Note: the PDK is modified. The flow below ran on ASAP7 with modified .lib files, in which the cells' delays, pin capacitances and power were randomly rescaled. The results are therefore not those of the original ASAP7. The other PDK files (.lef, .gds, wire RC) are unchanged.

`src/rtl/mem_arbiter_if.sv`:
```
// Bus bundle between the two cache requesters, the arbiter and main memory.
// slave is the arbiter's view; master is the requester/memory side.
interface mem_arbiter_if #(
    parameter int RISC_data = 32,
    parameter int main_data = 128
);
    logic                 req0_RE;
    logic                 req0_WE;
    logic [7:0]           req0_A;
    logic [RISC_data-1:0] req0_WD;
    logic                 req1_RE;
    logic                 req1_WE;
    logic [7:0]           req1_A;
    logic [RISC_data-1:0] req1_WD;
    logic                 mem_RE;
    logic                 mem_WE;
    logic [7:0]           mem_A;
    logic [RISC_data-1:0] mem_WD;
    logic [main_data-1:0] mem_RD;
    logic [main_data-1:0] RD;
    logic                 done0;
    logic                 done1;
    logic                 busy;
    logic [1:0]           grant;

    modport slave (
        input  req0_RE, req0_WE, req0_A, req0_WD,
        input  req1_RE, req1_WE, req1_A, req1_WD,
        input  mem_RD,
        output mem_RE, mem_WE, mem_A, mem_WD,
        output RD, done0, done1, busy, grant
    );

    modport master (
        output req0_RE, req0_WE, req0_A, req0_WD,
        output req1_RE, req1_WE, req1_A, req1_WD,
        output mem_RD,
        input  mem_RE, mem_WE, mem_A, mem_WD,
        input  RD, done0, done1, busy, grant
    );
endinterface

```
`src/rtl/mem_arbiter.sv`:
```
// Two-port round-robin arbiter in front of a fixed-latency main memory.
// One access at a time: IDLE picks a winner, ACCESS strobes memory, DONE pulses completion.
module mem_arbiter #(
    parameter int RISC_data = 32,
    parameter int main_data = 128,
    parameter int MEM_LAT   = 4
) (
    input  logic          clk,
    input  logic          RST,
    mem_arbiter_if.slave  bus,
    output logic [1:0]    dbg_state
);
    // Valid/ready semantics: a port request (RE|WE) is taken only in IDLE; the
    // requester holds it stable until its done pulse, which is the only ack.

    typedef enum logic [1:0] {
        IDLE   = 2'd0,
        ACCESS = 2'd1,
        DONE   = 2'd2
    } state_e;

    state_e               state_q, state_d;
    logic [3:0]           cnt_q, cnt_d;
    logic                 last_q, last_d;
    logic                 win_q, win_d;
    logic                 wr_q, wr_d;
    logic [7:0]           a_q, a_d;
    logic [RISC_data-1:0] wd_q, wd_d;
    logic [main_data-1:0] rd_q, rd_d;
    logic                 r0, r1, pick;

    assign r0 = bus.req0_RE | bus.req0_WE;
    assign r1 = bus.req1_RE | bus.req1_WE;

    always_ff @(posedge clk or negedge RST) begin
        if (!RST) begin
            state_q <= IDLE;
            cnt_q   <= 4'd0;
            last_q  <= 1'b1;
            win_q   <= 1'b0;
            wr_q    <= 1'b0;
            a_q     <= 8'd0;
            wd_q    <= '0;
            rd_q    <= '0;
        end else begin
            state_q <= state_d;
            cnt_q   <= cnt_d;
            last_q  <= last_d;
            win_q   <= win_d;
            wr_q    <= wr_d;
            a_q     <= a_d;
            wd_q    <= wd_d;
            rd_q    <= rd_d;
        end
    end

    always_comb begin
        state_d = state_q;
        cnt_d   = cnt_q;
        last_d  = last_q;
        win_d   = win_q;
        wr_d    = wr_q;
        a_d     = a_q;
        wd_d    = wd_q;
        rd_d    = rd_q;
        // Under contention the port that did not win last time goes first.
        pick    = (r0 && r1) ? ~last_q : r1;
        case (state_q)
            IDLE: begin
                if (r0 || r1) begin
                    win_d   = pick;
                    last_d  = pick;
                    wr_d    = pick ? bus.req1_WE : bus.req0_WE;
                    a_d     = pick ? bus.req1_A  : bus.req0_A;
                    wd_d    = pick ? bus.req1_WD : bus.req0_WD;
                    cnt_d   = 4'(MEM_LAT - 1);
                    state_d = ACCESS;
                end
            end
            ACCESS: begin
                if (cnt_q == 4'd0) begin
                    if (!wr_q) begin
                        rd_d = bus.mem_RD;
                    end
                    state_d = DONE;
                end else begin
                    cnt_d = cnt_q - 4'd1;
                end
            end
            DONE:    state_d = IDLE;
            default: state_d = IDLE;
        endcase
    end

    assign bus.mem_RE = (state_q == ACCESS) && !wr_q;
    assign bus.mem_WE = (state_q == ACCESS) &&  wr_q;
    assign bus.mem_A  = a_q;
    assign bus.mem_WD = wd_q;
    assign bus.RD     = rd_q;
    assign bus.done0  = (state_q == DONE) && !win_q;
    assign bus.done1  = (state_q == DONE) &&  win_q;
    assign bus.busy   = (state_q != IDLE);
    assign bus.grant  = (state_q == IDLE) ? 2'b00 : (win_q ? 2'b10 : 2'b01);
    assign dbg_state  = state_q;
endmodule

```
`src/flat_wrapper.sv`:
```
// flat-port wrapper written by rule: the top's interface ports become plain ports
module mem_arbiter_flat 
#(
    parameter int RISC_data = 32,
    parameter int main_data = 128,
    parameter int MEM_LAT   = 4
)
  (clk, RST, dbg_state, bus_req0_RE, bus_req0_WE, bus_req0_A, bus_req0_WD, bus_req1_RE, bus_req1_WE, bus_req1_A, bus_req1_WD, bus_mem_RD, bus_mem_RE, bus_mem_WE, bus_mem_A, bus_mem_WD, bus_RD, bus_done0, bus_done1, bus_busy, bus_grant);
  mem_arbiter_if #(.RISC_data(RISC_data), .main_data(main_data)) bus_i ();
  input  logic clk;
  input  logic RST;
  output logic [1:0] dbg_state;
  input wire logic [$bits(bus_i.req0_RE)-1:0] bus_req0_RE;
  input wire logic [$bits(bus_i.req0_WE)-1:0] bus_req0_WE;
  input wire logic [$bits(bus_i.req0_A)-1:0] bus_req0_A;
  input wire logic [$bits(bus_i.req0_WD)-1:0] bus_req0_WD;
  input wire logic [$bits(bus_i.req1_RE)-1:0] bus_req1_RE;
  input wire logic [$bits(bus_i.req1_WE)-1:0] bus_req1_WE;
  input wire logic [$bits(bus_i.req1_A)-1:0] bus_req1_A;
  input wire logic [$bits(bus_i.req1_WD)-1:0] bus_req1_WD;
  input wire logic [$bits(bus_i.mem_RD)-1:0] bus_mem_RD;
  output wire logic [$bits(bus_i.mem_RE)-1:0] bus_mem_RE;
  output wire logic [$bits(bus_i.mem_WE)-1:0] bus_mem_WE;
  output wire logic [$bits(bus_i.mem_A)-1:0] bus_mem_A;
  output wire logic [$bits(bus_i.mem_WD)-1:0] bus_mem_WD;
  output wire logic [$bits(bus_i.RD)-1:0] bus_RD;
  output wire logic [$bits(bus_i.done0)-1:0] bus_done0;
  output wire logic [$bits(bus_i.done1)-1:0] bus_done1;
  output wire logic [$bits(bus_i.busy)-1:0] bus_busy;
  output wire logic [$bits(bus_i.grant)-1:0] bus_grant;
  assign bus_i.req0_RE = bus_req0_RE;
  assign bus_i.req0_WE = bus_req0_WE;
  assign bus_i.req0_A = bus_req0_A;
  assign bus_i.req0_WD = bus_req0_WD;
  assign bus_i.req1_RE = bus_req1_RE;
  assign bus_i.req1_WE = bus_req1_WE;
  assign bus_i.req1_A = bus_req1_A;
  assign bus_i.req1_WD = bus_req1_WD;
  assign bus_i.mem_RD = bus_mem_RD;
  assign bus_mem_RE = bus_i.mem_RE;
  assign bus_mem_WE = bus_i.mem_WE;
  assign bus_mem_A = bus_i.mem_A;
  assign bus_mem_WD = bus_i.mem_WD;
  assign bus_RD = bus_i.RD;
  assign bus_done0 = bus_i.done0;
  assign bus_done1 = bus_i.done1;
  assign bus_busy = bus_i.busy;
  assign bus_grant = bus_i.grant;
  mem_arbiter #(.RISC_data(RISC_data), .main_data(main_data), .MEM_LAT(MEM_LAT)) u_core (.clk(clk), .RST(RST), .bus(bus_i), .dbg_state(dbg_state));
endmodule
```
`config.mk`:
```
export PLATFORM = asap7
export DESIGN_NAME = mem_arbiter_flat
export DESIGN_NICKNAME = d
export VERILOG_FILES = /design/src/rtl/mem_arbiter_if.sv /design/src/rtl/mem_arbiter.sv /design/src/flat_wrapper.sv
export SDC_FILE = /design/constraint.sdc
export NUM_CORES = 1
export LEC_CHECK = 0
export BUFFER_PORTS_ARGS = -buffer_cell BUFx2_ASAP7_75t_R
export CORE_UTILIZATION = 40
export CORNER = WC
export DETAILED_ROUTE_END_ITERATION = 8
export GPL_TIMING_DRIVEN = 0
export PLACE_DENSITY_LB_ADDON = 0.2
export SYNTH_ARGS = -nofsm -noshare
export SYNTH_HDL_FRONTEND = slang
export SYNTH_SLANG_ARGS = --single-unit
export TNS_END_PERCENT = 100
export WC_NLDM_LIB_FILES = /design/modified/asap7sc7p5t_AO_RVT_SS_nldm_211120.lib /design/modified/asap7sc7p5t_INVBUF_RVT_SS_nldm_220122.lib /design/modified/asap7sc7p5t_OA_RVT_SS_nldm_211120.lib /design/modified/asap7sc7p5t_SIMPLE_RVT_SS_nldm_211120.lib /design/modified/asap7sc7p5t_SEQ_RVT_SS_nldm_220123.lib
```
`constraint.sdc`:
```
# times in ps, capacitances in fF
create_clock -name clk -period 510 [get_ports clk]
set_clock_uncertainty 15 [all_clocks]
set_input_delay 153 -clock clk [delete_from_list [all_inputs] [get_ports clk]]
set_output_delay 153 -clock clk [all_outputs]
set_load 5 [all_outputs]
```
`asap7_excerpts/config.mk`:
```
# Some lines of asap7/config.mk
# The design's config.mk overrides what is set with ?=.
export DONT_USE_CELLS          = *x1p*_ASAP7* *xp*_ASAP7*
export DONT_USE_CELLS          += SDF* ICG*
export PLACE_DENSITY ?= 0.60
export MIN_ROUTING_LAYER       ?= M2
export MIN_CLK_ROUTING_LAYER   ?= M4
export MAX_ROUTING_LAYER       ?= M7
```
`asap7_excerpts/tech.lef`:
```
# Some lines of asap7/lef/asap7_tech_1x_201209.lef
LAYER M2
  TYPE ROUTING ;
  DIRECTION HORIZONTAL ;
  WIDTH 0.018 ;
  PITCH 0.045 0.036 ;
END M2
LAYER M3
  TYPE ROUTING ;
  DIRECTION VERTICAL ;
  PITCH 0.036 ;
  WIDTH 0.018 ;
END M3
LAYER M4
  TYPE ROUTING ;
  DIRECTION HORIZONTAL ;
  PITCH 0.048 ;
  WIDTH 0.024 ;
END M4
LAYER M5
  TYPE ROUTING ;
  DIRECTION VERTICAL ;
  PITCH 0.048 ;
  WIDTH 0.024 ;
END M5
LAYER M6
  TYPE ROUTING ;
  DIRECTION HORIZONTAL ;
  PITCH 0.064 ;
  WIDTH 0.032 ;
END M6
LAYER M7
  TYPE ROUTING ;
  DIRECTION VERTICAL ;
  PITCH 0.064 ;
  WIDTH 0.032 ;
  TYPE ROUTING ;
  DIRECTION VERTICAL ;
END M7
# Some lines of asap7/lef/asap7sc7p5t_28_R_1x_220121a.lef
SITE asap7sc7p5t
  CLASS CORE ;
  SIZE 0.054 BY 0.270 ;
END asap7sc7p5t
```
`asap7_excerpts/setRC.tcl`:
```
# Some lines of asap7/setRC.tcl
# Resistance in kohm and capacitance in fF, per um of wire. Final timing uses extracted values instead.
set_layer_rc -layer M2 -resistance 4.62311E-02 -capacitance 1.84542E-01
set_layer_rc -layer M3 -resistance 3.63251E-02 -capacitance 1.53955E-01
set_layer_rc -layer M4 -resistance 2.03083E-02 -capacitance 1.89434E-01
set_layer_rc -layer M5 -resistance 1.93005E-02 -capacitance 1.71593E-01
set_layer_rc -layer M6 -resistance 1.18619E-02 -capacitance 1.76146E-01
set_layer_rc -layer M7 -resistance 1.25311E-02 -capacitance 1.47030E-01
set_wire_rc -signal -resistance 3.23151E-02 -capacitance 1.73323E-01
set_wire_rc -clock -resistance 5.13971E-02 -capacitance 1.44549E-01
```
`asap7_excerpts/modified/cells.lib`:
```
/* modified .lib (not the original values) */
/* An excerpt, not the whole library; the values are the modified ones that the flow read. Cells:
   for some kinds of gate, the type with the most instances after synthesis (run 1). It also covers
   part of the worst setup path after synthesis (run 1). Some of that path's arcs have their delay
   table, with only the index points near the path's slews and loads. The other tables are samples,
   cut to their first index points. All files have the units and conditions of the first. Everything
   else is left out. */
/* /design/modified/asap7sc7p5t_AO_RVT_SS_nldm_211120.lib (modified) */
library (asap7sc7p5t_AO_RVT_SS_nldm_211120) {
  delay_model : table_lookup;
  capacitive_load_unit (1,ff);
  leakage_power_unit : "1pW";
  time_unit : "1ps";
  voltage_unit : "1V";
  nom_voltage : 0.63;
  lu_table_template (delay_template_7x7_x1) {
    variable_1 : input_net_transition;
    variable_2 : total_output_net_capacitance;
  }
  cell (AO21x1_ASAP7_75t_R) {
    area : 0.08748;
    leakage_power () {
      value : 2425.27;
    }
    pin (Y) {
      direction : output;
      function : "(A1 * A2) + (B)";
      timing () {
        related_pin : "A1";
        timing_sense : positive_unate;
        timing_type : combinational;
        cell_rise (delay_template_7x7_x1) {
          index_1 ("5, 10, 20");
          index_2 ("0.72, 1.44, 2.88");
          values ( \
            "28.9459, 35.1054, 46.4535", \
            "30.4271, 36.5903, 47.9368", \
            "33.292, 39.415, 50.7653" \
          );
        }
      }
    }
    pin (A1) {
      direction : input;
      capacitance : 0.421895;
    }
    pin (A2) {
      direction : input;
      capacitance : 0.433167;
    }
    pin (B) {
      direction : input;
      capacitance : 0.433896;
    }
  }
}
/* /design/modified/asap7sc7p5t_INVBUF_RVT_SS_nldm_220122.lib (modified) */
library (asap7sc7p5t_INVBUF_RVT_SS_nldm_211120) {
  lu_table_template (delay_template_7x7_x1) {
    variable_1 : input_net_transition;
    variable_2 : total_output_net_capacitance;
  }
  cell (BUFx2_ASAP7_75t_R) {
    area : 0.0729;
    leakage_power () {
      value : 2206.5;
    }
    pin (Y) {
      direction : output;
      function : "A";
      timing () {
        related_pin : "A";
        timing_sense : positive_unate;
        timing_type : combinational;
        cell_rise (delay_template_7x7_x1) {
          index_1 ("5, 10");
          index_2 ("1.44, 2.88");
          values ( \
            "23.6749, 28.8137", \
            "25.5151, 30.6768" \
          );
        }
      }
    }
    pin (A) {
      direction : input;
      capacitance : 0.471045;
    }
  }
  cell (INVx1_ASAP7_75t_R) {
    area : 0.04374;
    leakage_power () {
      value : 1619.39;
    }
    pin (Y) {
      direction : output;
      function : "!A";
      timing () {
        related_pin : "A";
        timing_sense : negative_unate;
        timing_type : combinational;
        cell_rise (delay_template_7x7_x1) {
          index_1 ("40, 80");
          index_2 ("2.88, 5.76, 11.52");
          values ( \
            "41.3345, 61.9884, 103.059", \
            "55.9149, 79.0031, 120.202" \
          );
        }
      }
    }
    pin (A) {
      direction : input;
      capacitance : 0.64243;
    }
  }
}
/* /design/modified/asap7sc7p5t_OA_RVT_SS_nldm_211120.lib (modified) */
library (asap7sc7p5t_OA_RVT_SS_nldm_211120) {
  lu_table_template (delay_template_7x7_x1) {
    variable_1 : input_net_transition;
    variable_2 : total_output_net_capacitance;
  }
  power_lut_template (power_template_7x7_x1) {
    variable_1 : input_transition_time;
    variable_2 : total_output_net_capacitance;
  }
  cell (OA21x2_ASAP7_75t_R) {
    area : 0.10206;
    leakage_power () {
      value : 3718.56;
    }
    pin (Y) {
      direction : output;
      function : "(A1 * B) + (A2 * B)";
      timing () {
        related_pin : "A1";
        timing_sense : positive_unate;
        timing_type : combinational;
        cell_rise (delay_template_7x7_x1) {
          index_1 ("5, 10");
          index_2 ("1.44, 2.88, 5.76");
          values ( \
            "32.0091, 38.1595, 48.8942", \
            "33.6321, 39.7909, 50.5291" \
          );
        }
      }
      internal_power () {
        related_pin : "B";
        when : "(!A1 * A2)";
        rise_power (power_template_7x7_x1) {
          index_1 ("5, 10");
          index_2 ("1.44, 2.88");
          values ( \
            "0.119759, 0.12502", \
            "0.118083, 0.123159" \
          );
        }
      }
    }
    pin (A1) {
      direction : input;
      capacitance : 0.533525;
    }
    pin (A2) {
      direction : input;
      capacitance : 0.564641;
    }
    pin (B) {
      direction : input;
      capacitance : 0.552872;
    }
  }
}
/* /design/modified/asap7sc7p5t_SIMPLE_RVT_SS_nldm_211120.lib (modified) */
library (asap7sc7p5t_SIMPLE_RVT_SS_nldm_211120) {
  lu_table_template (delay_template_7x7_x1) {
    variable_1 : input_net_transition;
    variable_2 : total_output_net_capacitance;
  }
  power_lut_template (power_template_7x7_x1) {
    variable_1 : input_transition_time;
    variable_2 : total_output_net_capacitance;
  }
  cell (AND2x2_ASAP7_75t_R) {
    area : 0.08748;
    leakage_power () {
      value : 4381.41;
    }
    pin (Y) {
      direction : output;
      function : "(A * B)";
    }
    pin (A) {
      direction : input;
      capacitance : 0.425121;
    }
    pin (B) {
      direction : input;
      capacitance : 0.465869;
    }
  }
  cell (AND3x1_ASAP7_75t_R) {
    area : 0.08748;
    pin (Y) {
      direction : output;
      function : "(A * B * C)";
      timing () {
        related_pin : "C";
        timing_sense : positive_unate;
        timing_type : combinational;
        cell_rise (delay_template_7x7_x1) {
          index_1 ("40, 80, 160, 320");
          index_2 ("1.44, 2.88, 5.76, 11.52");
          values ( \
            "71.1613, 86.5958, 115.257, 171.162", \
            "80.6328, 96.481, 125.446, 181.399", \
            "95.146, 111.302, 140.502, 197.029", \
            "116.105, 133.191, 162.814, 219.421" \
          );
        }
      }
    }
    pin (A) {
      direction : input;
      capacitance : 0.521235;
    }
    pin (B) {
      direction : input;
      capacitance : 0.485576;
    }
    pin (C) {
      direction : input;
      capacitance : 0.484826;
    }
  }
  cell (NAND2x2_ASAP7_75t_R) {
    area : 0.1458;
    leakage_power () {
      value : 4344.75;
    }
    pin (Y) {
      direction : output;
      function : "(!A) + (!B)";
      timing () {
        related_pin : "A";
        timing_sense : negative_unate;
        timing_type : combinational;
        cell_rise (delay_template_7x7_x1) {
          index_1 ("5, 10, 20");
          index_2 ("1.44, 2.88, 5.76");
          values ( \
            "20.0716, 26.4527, 39.0311", \
            "22.2109, 28.6903, 41.3174", \
            "27.0106, 33.4242, 46.0118" \
          );
        }
      }
      internal_power () {
        related_pin : "B";
        rise_power (power_template_7x7_x1) {
          index_1 ("5, 10");
          index_2 ("1.44, 2.88");
          values ( \
            "0.172816, 0.178072", \
            "0.167556, 0.173889" \
          );
        }
      }
    }
    pin (A) {
      direction : input;
      capacitance : 1.57627;
    }
    pin (B) {
      direction : input;
      capacitance : 1.68164;
    }
  }
  cell (NOR2x1_ASAP7_75t_R) {
    area : 0.08748;
    leakage_power () {
      value : 1650.09;
    }
    pin (Y) {
      direction : output;
      function : "(!A * !B)";
      timing () {
        related_pin : "A";
        timing_sense : negative_unate;
        timing_type : combinational;
        cell_rise (delay_template_7x7_x1) {
          index_1 ("5, 10, 20");
          index_2 ("0.72, 1.44, 2.88");
          values ( \
            "12.8291, 17.1072, 25.57", \
            "14.3307, 18.6405, 27.1381", \
            "16.93, 21.2721, 29.8213" \
          );
        }
      }
    }
    pin (A) {
      direction : input;
      capacitance : 0.883793;
    }
    pin (B) {
      direction : input;
      capacitance : 0.898315;
    }
  }
  cell (OR2x2_ASAP7_75t_R) {
    area : 0.08748;
    leakage_power () {
      value : 3187.26;
    }
    pin (Y) {
      direction : output;
      function : "(A) + (B)";
      timing () {
        related_pin : "A";
        timing_sense : positive_unate;
        timing_type : combinational;
        cell_rise (delay_template_7x7_x1) {
          index_1 ("5, 10");
          index_2 ("1.44, 2.88, 5.76");
          values ( \
            "35.2513, 42.4217, 55.3996", \
            "37.7959, 44.9596, 57.9783" \
          );
        }
      }
    }
    pin (A) {
      direction : input;
      capacitance : 0.473034;
    }
    pin (B) {
      direction : input;
      capacitance : 0.486821;
    }
  }
  cell (TIEHIx1_ASAP7_75t_R) {
    area : 0.04374;
    leakage_power () {
      value : 2.50531;
    }
    pin (H) {
      direction : output;
      function : "1";
    }
  }
  cell (XNOR2x2_ASAP7_75t_R) {
    area : 0.16038;
    leakage_power () {
      value : 6395.92;
    }
    pin (Y) {
      direction : output;
      function : "(A * B) + (!A * !B)";
      timing () {
        related_pin : "A";
        timing_sense : positive_unate;
        timing_type : combinational;
        when : "B";
        cell_rise (delay_template_7x7_x1) {
          index_1 ("5, 10, 20");
          index_2 ("1.44, 2.88");
          values ( \
            "52.5282, 62.2223", \
            "54.7082, 64.4057", \
            "59.0047, 68.6845" \
          );
        }
      }
    }
    pin (A) {
      direction : input;
      capacitance : 0.80295;
    }
    pin (B) {
      direction : input;
      capacitance : 0.764324;
    }
  }
}
/* /design/modified/asap7sc7p5t_SEQ_RVT_SS_nldm_220123.lib (modified) */
library (asap7sc7p5t_SEQ_RVT_SS_nldm_220123) {
  lu_table_template (delay_template_7x7) {
    variable_1 : input_net_transition;
    variable_2 : total_output_net_capacitance;
  }
  power_lut_template (passive_power_template_7x1) {
    variable_1 : input_transition_time;
  }
  cell (DFFASRHQNx1_ASAP7_75t_R) {
    area : 0.37908;
    leakage_power () {
      value : 6487.11;
    }
    pin (QN) {
      direction : output;
      function : "IQN";
      timing () {
        related_pin : "CLK";
        timing_sense : non_unate;
        timing_type : rising_edge;
        cell_fall (delay_template_7x7) {
          index_1 ("5, 10");
          index_2 ("1.44, 2.88, 5.76, 11.52");
          values ( \
            "91.4924, 105.972, 126.933, 160.252", \
            "93.3826, 107.865, 128.812, 162.168" \
          );
        }
      }
    }
    pin (CLK) {
      direction : input;
      capacitance : 0.355865;
      internal_power () {
        when : "(!D * !RESETN * !SETN * !QN)";
        rise_power (passive_power_template_7x1) {
          index_1 ("5, 10");
          values ( \
            "0.108257, 0.107455" \
          );
        }
      }
    }
    pin (D) {
      direction : input;
      capacitance : 0.432805;
    }
    pin (RESETN) {
      direction : input;
      capacitance : 0.5773;
    }
    pin (SETN) {
      direction : input;
      capacitance : 0.841656;
    }
    ff (IQN,IQNN) {
      clear : "!SETN";
      clocked_on : "CLK";
      next_state : "!D";
      preset : "!RESETN";
    }
  }
}
```
The following results are with the modified .lib, not the original.
# [Use of the excerpt's cells after synthesis (run 1)]
[synth_cells_by_type] cell_type="DFFASRHQNx1" count=177 total_area_um2=67.097
[synth_cells_by_type] cell_type="INVx1" count=176 total_area_um2=7.698
[synth_cells_by_type] cell_type="OA21x2" count=131 total_area_um2=13.370
[synth_cells_by_type] cell_type="NAND2x2" count=82 total_area_um2=11.956
[synth_cells_by_type] cell_type="AND2x2" count=43 total_area_um2=3.762
[synth_cells_by_type] cell_type="AO21x1" count=43 total_area_um2=3.762
[synth_cells_by_type] cell_type="BUFx2" count=26 total_area_um2=1.895
[synth_cells_by_type] cell_type="AND3x1" count=6 total_area_um2=0.525
[synth_cells_by_type] cell_type="NOR2x1" count=3 total_area_um2=0.262
[synth_cells_by_type] cell_type="OR2x2" count=2 total_area_um2=0.175
[synth_cells_by_type] cell_type="XNOR2x2" count=1 total_area_um2=0.160
[synth_cells_by_type] cell_type="TIEHIx1" count=1 total_area_um2=0.044
[synth_cells_by_type] cell_type="other types (13)" count=125 total_area_um2=15.703
[synth_cells_by_type] cell_type="total" count=816 total_area_um2=126.409

# [Worst setup path after synthesis (run 1), arc by arc]
# No wires, ideal clock.
[synth_path_start] path_kind="reg2out" launch_clock_arrival_ps=0.0
[synth_arcs] cell_type="DFFASRHQNx1" arc="CLK -> QN" edge_in_out="rise -> fall" input_transition_ps=0.0 fanout=6 output_load_fF=4.21 arc_delay_ps=113.8
[synth_arcs] cell_type="INVx1" arc="A -> Y" edge_in_out="fall -> rise" input_transition_ps=74.0 fanout=5 output_load_fF=7.27 arc_delay_ps=87.2
[synth_arcs] cell_type="AND3x1" arc="C -> Y" edge_in_out="rise -> rise" input_transition_ps=127.8 fanout=1 output_load_fF=5.00 arc_delay_ps=126.8
[synth_path_end] t_arrival_ps=327.8 t_required_ps=342.0 path_slack_ps=14.2

The following results are with the modified .lib, not the original.
==> metrics.csv, run 1 <==
stage,metric,value,unit
route,m2_length,1.06,mm
floorplan,row_count,65,
placed_design,pre_cts_slack,20.2,ps
logic_synthesis,synth_comb_area_leader,compound AO/OA/AOI/OAI gates,
route,m3WireLength,1.31,mm
route,drt-pass1-iter-count,4,
timing,worst_pin_slew,161,ps
logic_synthesis,synth-xor-area-share,0.127,%
final_layout,final_cells,1557,
grt,grt_pass1_vias,9074,
setup_path,required,342,ps
final_layout,area_growth,38.1,%
power,total_power,0.00177,W
run,cap_violations,0,
outcome,violations,negative setup slack,
timing,finalSetupViolCount,7,
route,drtIter0Drc,247,
route,dr_wl_m4,428,um
grt,grtUsageTotal,9.60,%
power,powerDensity,10100,mW/mm2
placed_design,dp_hpwl,2.45,mm
floorplan,die_width,19.8,um
power,p_clk_share,14.8,%
timing,rsz0062_at_grt,yes,
logic_synthesis,synth.distinct_cells,25,
floorplan,die_h,19.8,um
route,wl_per_cell,2.00,um
timing,drv_slew,0,
logic_synthesis,syn_area,126,um2
cts,insertion_delay,117,ps
timing,period_minus_slack,550,ps
power,p_sw_share,48.9,%
floorplan,io_pins,391,
final_layout,drive_above_1_share,55.2,%
final_layout,final_util,56.1,%
logic_synthesis,syn_inst,816,
logic_synthesis,ys_ff_latch,177,
grt,overflow,0,
placed_design,gp_congestion,0.563,
power,power.share.sequential,24.0,%
outcome,status,finished with violations,
setup_path,crit_arrival,382,ps
final_layout,final_common_cell,BUFx2,
power,p_leak,2550,nW
placed_design,io_buffers,390,
final_layout,fin_nets,1628,
final_layout,n_antenna_cell,0,
final_layout,nFillCells,1705,
logic_synthesis,synth-simple-area-share,16.9,%
cts,cts_buffers,17,
min_path,hold_path_class,primary input to async pin,
logic_synthesis,synth_fa_ha_area_share,0,%
cts,clockBufferDepth,2,
final_layout,layout_common_cells,"BUFx2, DFFASRHQNx1, TIEHIx1",
timing,max_slew_margin,49.8,%
logic_synthesis,ys_warn_count,1,
route,ant_nets,0,
placed_design,dp_cells,1514,
route,num_vias,9322,
logic_synthesis,ys_seq_area_share,53.1,%
logic_synthesis,synth_compound_area_share,19.0,%
power,pwr-share-comb,61.2,%
power,peakVddDrop,2.45,mV
grt,grt_pass1_wl,4.72,mm
logic_synthesis,synth.avg_cell_area,0.155,um2
cts,cts_tree,done,
timing,hold_viol,0,
timing,fmax,1.82,GHz
grt,grt_start_max_net_pins,83,
power,netSwitchingPower,0.000863,W
setup_path,critPathMaxFanout,4,
route,avgViaCountPerCell,5.99,
setup_path,cp-start-kind,register,
route,finalWirelength,3.11,mm
timing,min_period_over_period,108,%
cts,cts_root_buffer,BUFx4,
cts,numClockSinks,177,
setup_path,end_kind,output pin,
floorplan,die_area,391,um2
cts,cts_htree_levels,4,
setup_path,critPathKind,register to output pin,
floorplan,core,311,um2
timing,fin_ws,-40.4,ps
power,internal-power,0.000901,W
route,drc,0,
cts,clkTransAtPathRegs,24,ps
floorplan,initial_core_util,40.7,%
cell families (layout without fill, tap and decap cells):
group	after synthesis	after routing
AND/OR/NAND/NOR	189	189
AO/OA/AOI/OAI	222	222
buffers and inverters	226	661
flip-flops	177	177
XOR/XNOR	1	1
other	1	177
stage by stage:
step / TNS, ps / hold WS [ps] / cell area, um2
final: -243 / 19.0 / 175
after floorplan: 0 / 71.7 / 134
after detailed placement: 0 / 77.6 / 167
after global placement: -23652 / 76.7 / 166
after global routing: -365 / 10.6 / 175
after CTS: -254 / 15.2 / 174
metal layers:
layer	part of all wire [%]	track usage, %	up-vias
M5	10	5.93	0
M7	0	0	-
M3	42	16.7	642
M6	0	0	0
M2	34	20.1	4907
M1	-	-	3528
M4	14	5.23	245
registers in the layout (all words and copies together), names as in the netlist:
signal,flops
u_core.dbg_state,2
u_core.last_q,1
u_core.wr_q,1
u_core.bus.mem_A,8
u_core.bus.RD,128
u_core.win_q,1
u_core.bus.mem_WD,32
u_core.cnt_q,4
path summary, 6_finish.rpt:
kind / from / endpoint / slack, ps / cells after the start
worst max-delay path: u_core.dbg_state[0] / bus_grant[0] / -40 / 3
worst min-delay path: RST / u_core.bus.RD[53] / 19 / 1
worst max register to register: u_core.cnt_q[1] / u_core.bus.RD[10] / 17 / 7
worst min register to register: u_core.cnt_q[2] / u_core.cnt_q[2] / 76 / 1
max in group asynchronous: RST / u_core.last_q / 329 / 2
min in group clk: bus_mem_RD[61] / u_core.bus.RD[61] / 53 / 2
synth_stat cells (all sizes together):
library cell  instances  share of area, %
AND3                  6              0.42
OA22                 41               4.7
OR2                   2              0.14
NOR2                  3              0.21
AO221                 1              0.12
AOI21                 1             0.092
NAND2               132                13
OAI21                 4              0.37
BUF                  49               4.8
AO21                 43               3.0
OR3                   2              0.14
OR5                   1             0.092
AND2                 43               3.0
TIEHI                 1             0.035
OA211                 1             0.092
DFFASRHQN           177                53
XNOR2                 1              0.13
OA21                131                11
INV                 177               6.1
power groups by stage:
stage | combinational [W] | clock, W | sequential [W]
final | 0.00108 | 0.000262 | 0.000424
after global routing | 0.00113 | 0.000275 | 0.000435
after CTS | 0.00108 | 0.000267 | 0.000426
after detailed placement | 0.00107 | 0 | 0.000428
after global placement | 0.00106 | 0 | 0.000427
after floorplan | 0.000801 | 0 | 0.000416
cell type report:
class | instances | area, um2 | area share, %
buffer | 49 | 6.04 | 3.46
clock buffer | 25 | 5.19 | 2.97
clock inverter | 7 | 0.539 | 0.309
inverter | 177 | 7.79 | 4.46
multi-input combinational | 412 | 45.5 | 26.0
sequential | 177 | 67.1 | 38.4
tap | 130 | 3.79 | 2.17
tie | 177 | 7.74 | 4.44
timing repair buffer | 403 | 30.9 | 17.7
repair_timing:
action / CTS / global route
hold endpoints to repair: 0 / 0
pin swaps: 3 / 2
hold buffers: 0 / 0
endpoints found under the setup margin: 8 / 20
resized for setup: 12 / 8
setup buffers: 5 / 2
gates cloned: 0 / 4
worst max-delay path, stage by stage (launching register included):
cell,delay (ps)
DFFASRHQNx1,124
NAND2x2,51
AND2x2,58
BUFx6f,31
Note: power is estimated with default switching activity, not from simulation.
==> run 2, diff against run 1 <==
--- a/config.mk
+++ b/config.mk
@@ -6,7 +6,7 @@
 export NUM_CORES = 1
 export LEC_CHECK = 0
 export BUFFER_PORTS_ARGS = -buffer_cell BUFx2_ASAP7_75t_R
-export CORE_UTILIZATION = 40
+export CORE_UTILIZATION = 45
 export CORNER = WC
 export DETAILED_ROUTE_END_ITERATION = 8
 export GPL_TIMING_DRIVEN = 0
The following results are with the modified .lib, not the original.
==> metrics.csv, run 2 (synthesis results as in run 1) <==
stage,metric,value,unit,change
outcome,status,finished with violations,,
outcome,violations,negative setup slack,,
timing,fmax,1.82,GHz,about the same
route,num_vias,9221,,-1.1%
final_layout,drive_above_1_share,55.0,%,-0.19 points
final_layout,regArea,67.1,um2,unchanged
final_layout,final_common_cell,BUFx2,,
route,dr_wl_m4,454,um,+6.1%
grt,grt_pass1_vias,8974,,-1.1%
setup_path,critPathKind,register to output pin,,
timing,fin_ws,-40.5,ps,-0.105 ps
cts,insertion_delay,119,ps,about the same
timing,finalSetupViolCount,7,,unchanged
route,drt-pass1-iter-count,4,,unchanged
power,powerDensity,10100,mW/mm2,+0.19%
placed_design,dp_hpwl,2.44,mm,-0.56%
cts,cts_tree,done,,
floorplan,io_pins,391,,unchanged
cts,clockBufferDepth,2,,unchanged
final_layout,n_antenna_cell,0,,unchanged
setup_path,critPathMaxFanout,4,,unchanged
route,avgViaCountPerCell,5.98,,-0.19%
setup_path,ff2ff_setup_slack,11,ps,-6 ps
power,total_power,0.00176,W,-0.37%
power,p_leak,2530,nW,-0.89%
timing,hold_viol,0,,unchanged
setup_path,r2r-end,u_core.bus.RD[103],,
placed_design,gp_congestion,0.565,,+0.39%
timing,finalSetupTns,-224,ps,+18.7 ps
setup_path,required,342,ps,about the same
final_layout,fin_nets,1622,,-0.37%
timing,period_minus_slack,551,ps,+0.105 ps
cts,clkTransAtPathRegs,24,ps,about the same
route,finalWirelength,3.05,mm,-2.0%
placed_design,io_buffers,390,,unchanged
run,cap_violations,0,,unchanged
route,ant_nets,0,,unchanged
route,m2_length,999,um,-5.4%
timing,max_slew_margin,60.4,%,+11 points
floorplan,row_count,61,,-6.2%
cts,cts_htree_levels,4,,unchanged
grt,grtUsageTotal,10.4,%,+0.84 points
timing,min_period_over_period,108,%,about the same
placed_design,pre_cts_slack,24.4,ps,+4.24 ps
final_layout,final_cells,1543,,-0.90%
grt,overflow,0,,unchanged
route,wl_per_cell,1.98,um,-1.1%
floorplan,core,275,um2,-12%
timing,worst_pin_slew,127,ps,-33.8 ps
cts,numClockSinks,177,,unchanged
grt,grt_pass1_wl,4.61,mm,-2.4%
cts,cts_root_buffer,BUFx4,,
final_layout,final_util,63.2,%,+7.0 points
power,peakVddDrop,6.26,mV,+160%
floorplan,die_area,352,um2,-10%
final_layout,area_growth,37.3,%,
cts,cts_buffers,17,,unchanged
grt,grt_start_max_net_pins,77,,-7.2%
setup_path,cp-start-kind,register,,
timing,rsz0062_at_grt,yes,,
min_path,hold_path_class,primary input to async pin,,
final_layout,multi_input_area,45.5,um2,unchanged
final_layout,largest_register_ffs,128,,unchanged
route,drc,0,,unchanged
floorplan,initial_core_util,46.0,%,+5.3 points
timing,drv_slew,0,,unchanged
floorplan,die_h,18.8,um,-5.1%
setup_path,end_kind,output pin,,
final_layout,nFillCells,1513,,-11%
placed_design,dp_cells,1506,,-0.53%
route,drtIter0Drc,160,,-35%
floorplan,die_width,18.8,um,-5.1%
setup_path,crit_arrival,383,ps,about the same
setup_path,r2r-start,u_core.dbg_state[0],,
final_layout,layout_common_cells,"BUFx2, DFFASRHQNx1, TIEHIx1",,
route,m3WireLength,1.30,mm,-0.69%
setup_path,rr_worst_depth,7,,unchanged
[run 2: changes by cell type in the layout (fill, tap and decap cells not counted), sizes merged]
cell,change
BUF,-6
[run 2: metrics by stage]
step | hold slack [ps] | area (um2)
after CTS | 16.3 | 174
after global placement | 76.7 | 166
after global routing | 9.46 | 174
after detailed placement | 77.0 | 167
after floorplan | 71.7 | 134
final | 16.4 | 174
[run 2: cell type report]
cell class	count	share of cell area [%]
plain buffers	49	3.48
clock buffers	25	3.01
clock inverters	7	0.311
inverters	177	4.49
multi-input cells	412	26.2
flip-flops and latches	177	38.7
well taps	122	2.05
tie cells	177	4.46
repair buffers	397	17.4
[run 2: critical path, stage by stage (launching register included)]
cell and delay, ps:
DFFASRHQNx1 124, INVx2 34, AND3x1 65, BUFx3 40
[run 2: worst max-delay path by stage]
stage / start / to / slack (ps) / cells after the start
after floorplan: u_core.dbg_state[0] / bus_mem_RE / 14 / 2
after global placement: RST / u_core.last_q / -262 / 1
after detailed placement: u_core.cnt_q[0] / u_core.bus.RD[120] / 24 / 7
after CTS: u_core.dbg_state[0] / bus_grant[1] / -39 / 3
after global routing: u_core.dbg_state[0] / bus_mem_WE / -55 / 3
final: u_core.dbg_state[0] / bus_mem_WE / -41 / 3
[run 2: where the power goes]
part           leakage [nW]  switching (W)  internal, W  total, W
registers               738       0.000124     0.000300  0.000425
clock network           145       0.000107     0.000154  0.000262
logic                  1640       0.000629     0.000443   0.00107
total                  2530       0.000860     0.000897   0.00176
[run 2: what timing repair did]
action	CTS	global route
gates cloned	0	0
resized for setup	12	0
setup buffers	5	0
endpoints found under the setup margin	8	7
hold buffers	0	0
endpoints found under the hold margin	0	0
pin swaps	3	1
[run 2: per-layer routing]
metal | share of wire [%] | global-route usage (%)
M2 | 33 | 21.9
M3 | 43 | 18.5
M4 | 15 | 6.01
M5 | 9.5 | 5.97
M6 | 0 | 0
M7 | 0 | 0
==> run 3, diff against run 2 <==
--- a/config.mk
+++ b/config.mk
@@ -6,11 +6,13 @@
 export NUM_CORES = 1
 export LEC_CHECK = 0
 export BUFFER_PORTS_ARGS = -buffer_cell BUFx2_ASAP7_75t_R
-export CORE_UTILIZATION = 45
+export CORE_UTILIZATION = 47
 export CORNER = WC
 export DETAILED_ROUTE_END_ITERATION = 8
 export GPL_TIMING_DRIVEN = 0
 export PLACE_DENSITY_LB_ADDON = 0.2
+export REMOVE_ABC_BUFFERS = 1
+export SKIP_CTS_REPAIR_TIMING = 1
 export SYNTH_ARGS = -nofsm -noshare
 export SYNTH_HDL_FRONTEND = slang
 export SYNTH_SLANG_ARGS = --single-unit
The following results are with the modified .lib, not the original.
==> metrics.csv, run 3 (synthesis results as in run 1) <==
stage,metric,value,unit,change
placed_design,gp_congestion,0.564,,-0.14%
placed_design,dp_cells,1490,,-1.1%
setup_path,critPathKind,register to register,,
route,drc,0,,unchanged
route,ant_nets,0,,unchanged
setup_path,r2r-end,u_core.bus.RD[50],,
setup_path,crit_slowest_cell,OR5x2,,
floorplan,die_width,18.4,um,-1.9%
timing,hold_viol,0,,unchanged
grt,grt_pass1_wl,4.51,mm,-2.2%
power,peakVddDrop,5.18,mV,-17%
final_layout,largest_register_ffs,128,,unchanged
setup_path,cp_slowest_stage_delay,152,ps,+28 ps
route,num_vias,9782,,+6.1%
cts,cts_root_buffer,BUFx4,,
final_layout,final_common_cell,BUFx2,,
outcome,status,finished with violations,,
final_layout,nFillCells,1299,,-14%
setup_path,r2r-start,u_core.dbg_state[1],,
timing,max_slew_margin,28.7,%,-32 points
setup_path,path_cells,"INVx3, OR5x2, BUFx16f, BUFx12f, BUFx12f, BUFx12f, BUFx12f, BUFx12f, BUFx12f, BUFx16f, NAND2x2, OA21x2",,
floorplan,core,265,um2,-3.5%
grt,grt_start_max_net_pins,76,,-1.3%
timing,fmax,1.53,GHz,-16%
setup_path,crit_arrival,726,ps,+343 ps
setup_path,ff2ff_setup_slack,-145,ps,-156 ps
setup_path,critPathMaxFanout,7,,+3
setup_path,required,580,ps,+238 ps
setup_path,end_kind,register,,
floorplan,die_area,339,um2,-3.8%
outcome,violations,negative setup slack,,
final_layout,fin_nets,1693,,+4.4%
floorplan,die_h,18.4,um,-1.9%
route,finalWirelength,3.16,mm,+3.5%
setup_path,path_common_cell,BUFx12f,,
grt,grtUsageTotal,10.4,%,-0.075 points
timing,finalSetupTns,-9549,ps,-9324 ps
setup_path,cp-start-kind,register,,
min_path,hold_path_class,primary input to async pin,,
route,drt-pass1-iter-count,4,,unchanged
timing,fin_ws,-145,ps,-105 ps
floorplan,initial_core_util,47.7,%,+1.7 points
run,cap_violations,0,,unchanged
final_layout,layout_common_cells,"BUFx2, DFFASRHQNx1, TIEHIx1",,
route,m2_length,988,um,-1.1%
route,drtIter0Drc,180,,+13%
power,powerDensity,10000,mW/mm2,-1.3%
timing,min_period_over_period,128,%,+21 points
cts,insertion_delay,117,ps,about the same
cts,clkTransAtPathRegs,27,ps,+3 ps
floorplan,io_pins,391,,unchanged
grt,overflow,0,,unchanged
cts,cts_buffers,17,,unchanged
route,wl_per_cell,1.96,um,-0.89%
timing,finalSetupViolCount,140,,+133
power,p_leak,3020,nW,+20%
placed_design,io_buffers,390,,unchanged
route,m3WireLength,1.39,mm,+7.1%
route,dr_wl_m4,499,um,+9.9%
cts,cts_htree_levels,4,,unchanged
final_layout,n_antenna_cell,0,,unchanged
cts,cts_tree,done,,
final_layout,final_cells,1612,,+4.5%
placed_design,dp_hpwl,2.36,mm,-3.2%
timing,rsz0062_at_grt,yes,,
cts,numClockSinks,177,,unchanged
setup_path,crit_buf_inv,9,,+7
timing,drv_slew,0,,unchanged
final_layout,area_growth,49.1,%,
timing,period_minus_slack,655,ps,+105 ps
cts,clockBufferDepth,2,,unchanged
setup_path,rr_worst_depth,12,,+5
route,avgViaCountPerCell,6.07,,+1.5%
floorplan,row_count,60,,-1.6%
setup_path,crit_family,buffers and inverters,,
grt,grt_pass1_vias,8787,,-2.1%
timing,worst_pin_slew,228,ps,+101 ps
final_layout,drive_above_1_share,59.7,%,+4.7 points
[run 3: cell types whose count changed in the layout (fill, tap and decap cells not counted), sizes merged]
cell	before	now
CKINVDC	0	2
INV	184	185
BUF	471	539
[run 3: routing by layer]
metal	up-vias	share of wire, %	GRT usage (%)
M1	3658	-	-
M2	5141	31	21.2
M3	749	44	17.8
M4	232	16	6.99
M5	2	8.7	6.20
M6	0	0	0
M7	-	0	0
[run 3: layout make-up]
type	count	area (um2)	area share [%]
inverters	177	7.83	4.15
tie cells	177	7.74	4.11
well taps	120	3.50	1.86
clock inverters	10	1.44	0.766
clock buffers	22	5.06	2.68
flip-flops and latches	177	67.1	35.6
repair buffers	517	48.2	25.6
multi-input cells	412	47.6	25.3
[run 3: worst register-to-register path, stage delays in order (launching register included)]
cell         delay, ps
DFFASRHQNx1        121
INVx3               28
OR5x2              153
BUFx16f             52
BUFx12f             27
BUFx12f             27
BUFx12f             26
BUFx12f             25
BUFx12f             26
BUFx12f             28
BUFx16f             33
NAND2x2             25
OA21x2              39
[run 3: report_power, final]
part | switching (W) | internal, W | leakage, nW | total, W
clock | 0.000121 | 0.000156 | 165 | 0.000278
combinational | 0.000650 | 0.000517 | 2120 | 0.00117
sequential | 0.000139 | 0.000300 | 738 | 0.000440
[run 3: through the flow]
step                utilization [%]  hold WS, ps  instance area [um2]  total power, W  setup slack, ps
finish                         71.1         13.5                  188         0.00189             -145
floorplan                         -         71.7                  128         0.00129            -2464
global placement               60.4         76.5                  160         0.00155            -2906
detailed placement             63.0         76.7                  167         0.00150             -288
global route                   71.1         7.32                  188         0.00196             -151
CTS                            65.5         14.7                  174         0.00178             -293
[run 3: worst max path at each step]
| stage | from | to | slack, ps | cells past startpoint |
|---|---|---|---|---|
| 4_1_cts | u_core.cnt_q[0] | u_core.bus.RD[50] | -293 | 12 |
| 6_report | u_core.dbg_state[1] | u_core.bus.RD[50] | -145 | 12 |
| 3_5_place_dp | u_core.cnt_q[0] | u_core.bus.RD[50] | -288 | 12 |
| 5_1_grt | u_core.dbg_state[1] | u_core.bus.RD[50] | -151 | 12 |
| 2_1_floorplan | u_core.dbg_state[1] | u_core.bus.RD[0] | -2464 | 3 |
| 3_3_place_gp | u_core.cnt_q[0] | u_core.bus.RD[20] | -2906 | 3 |
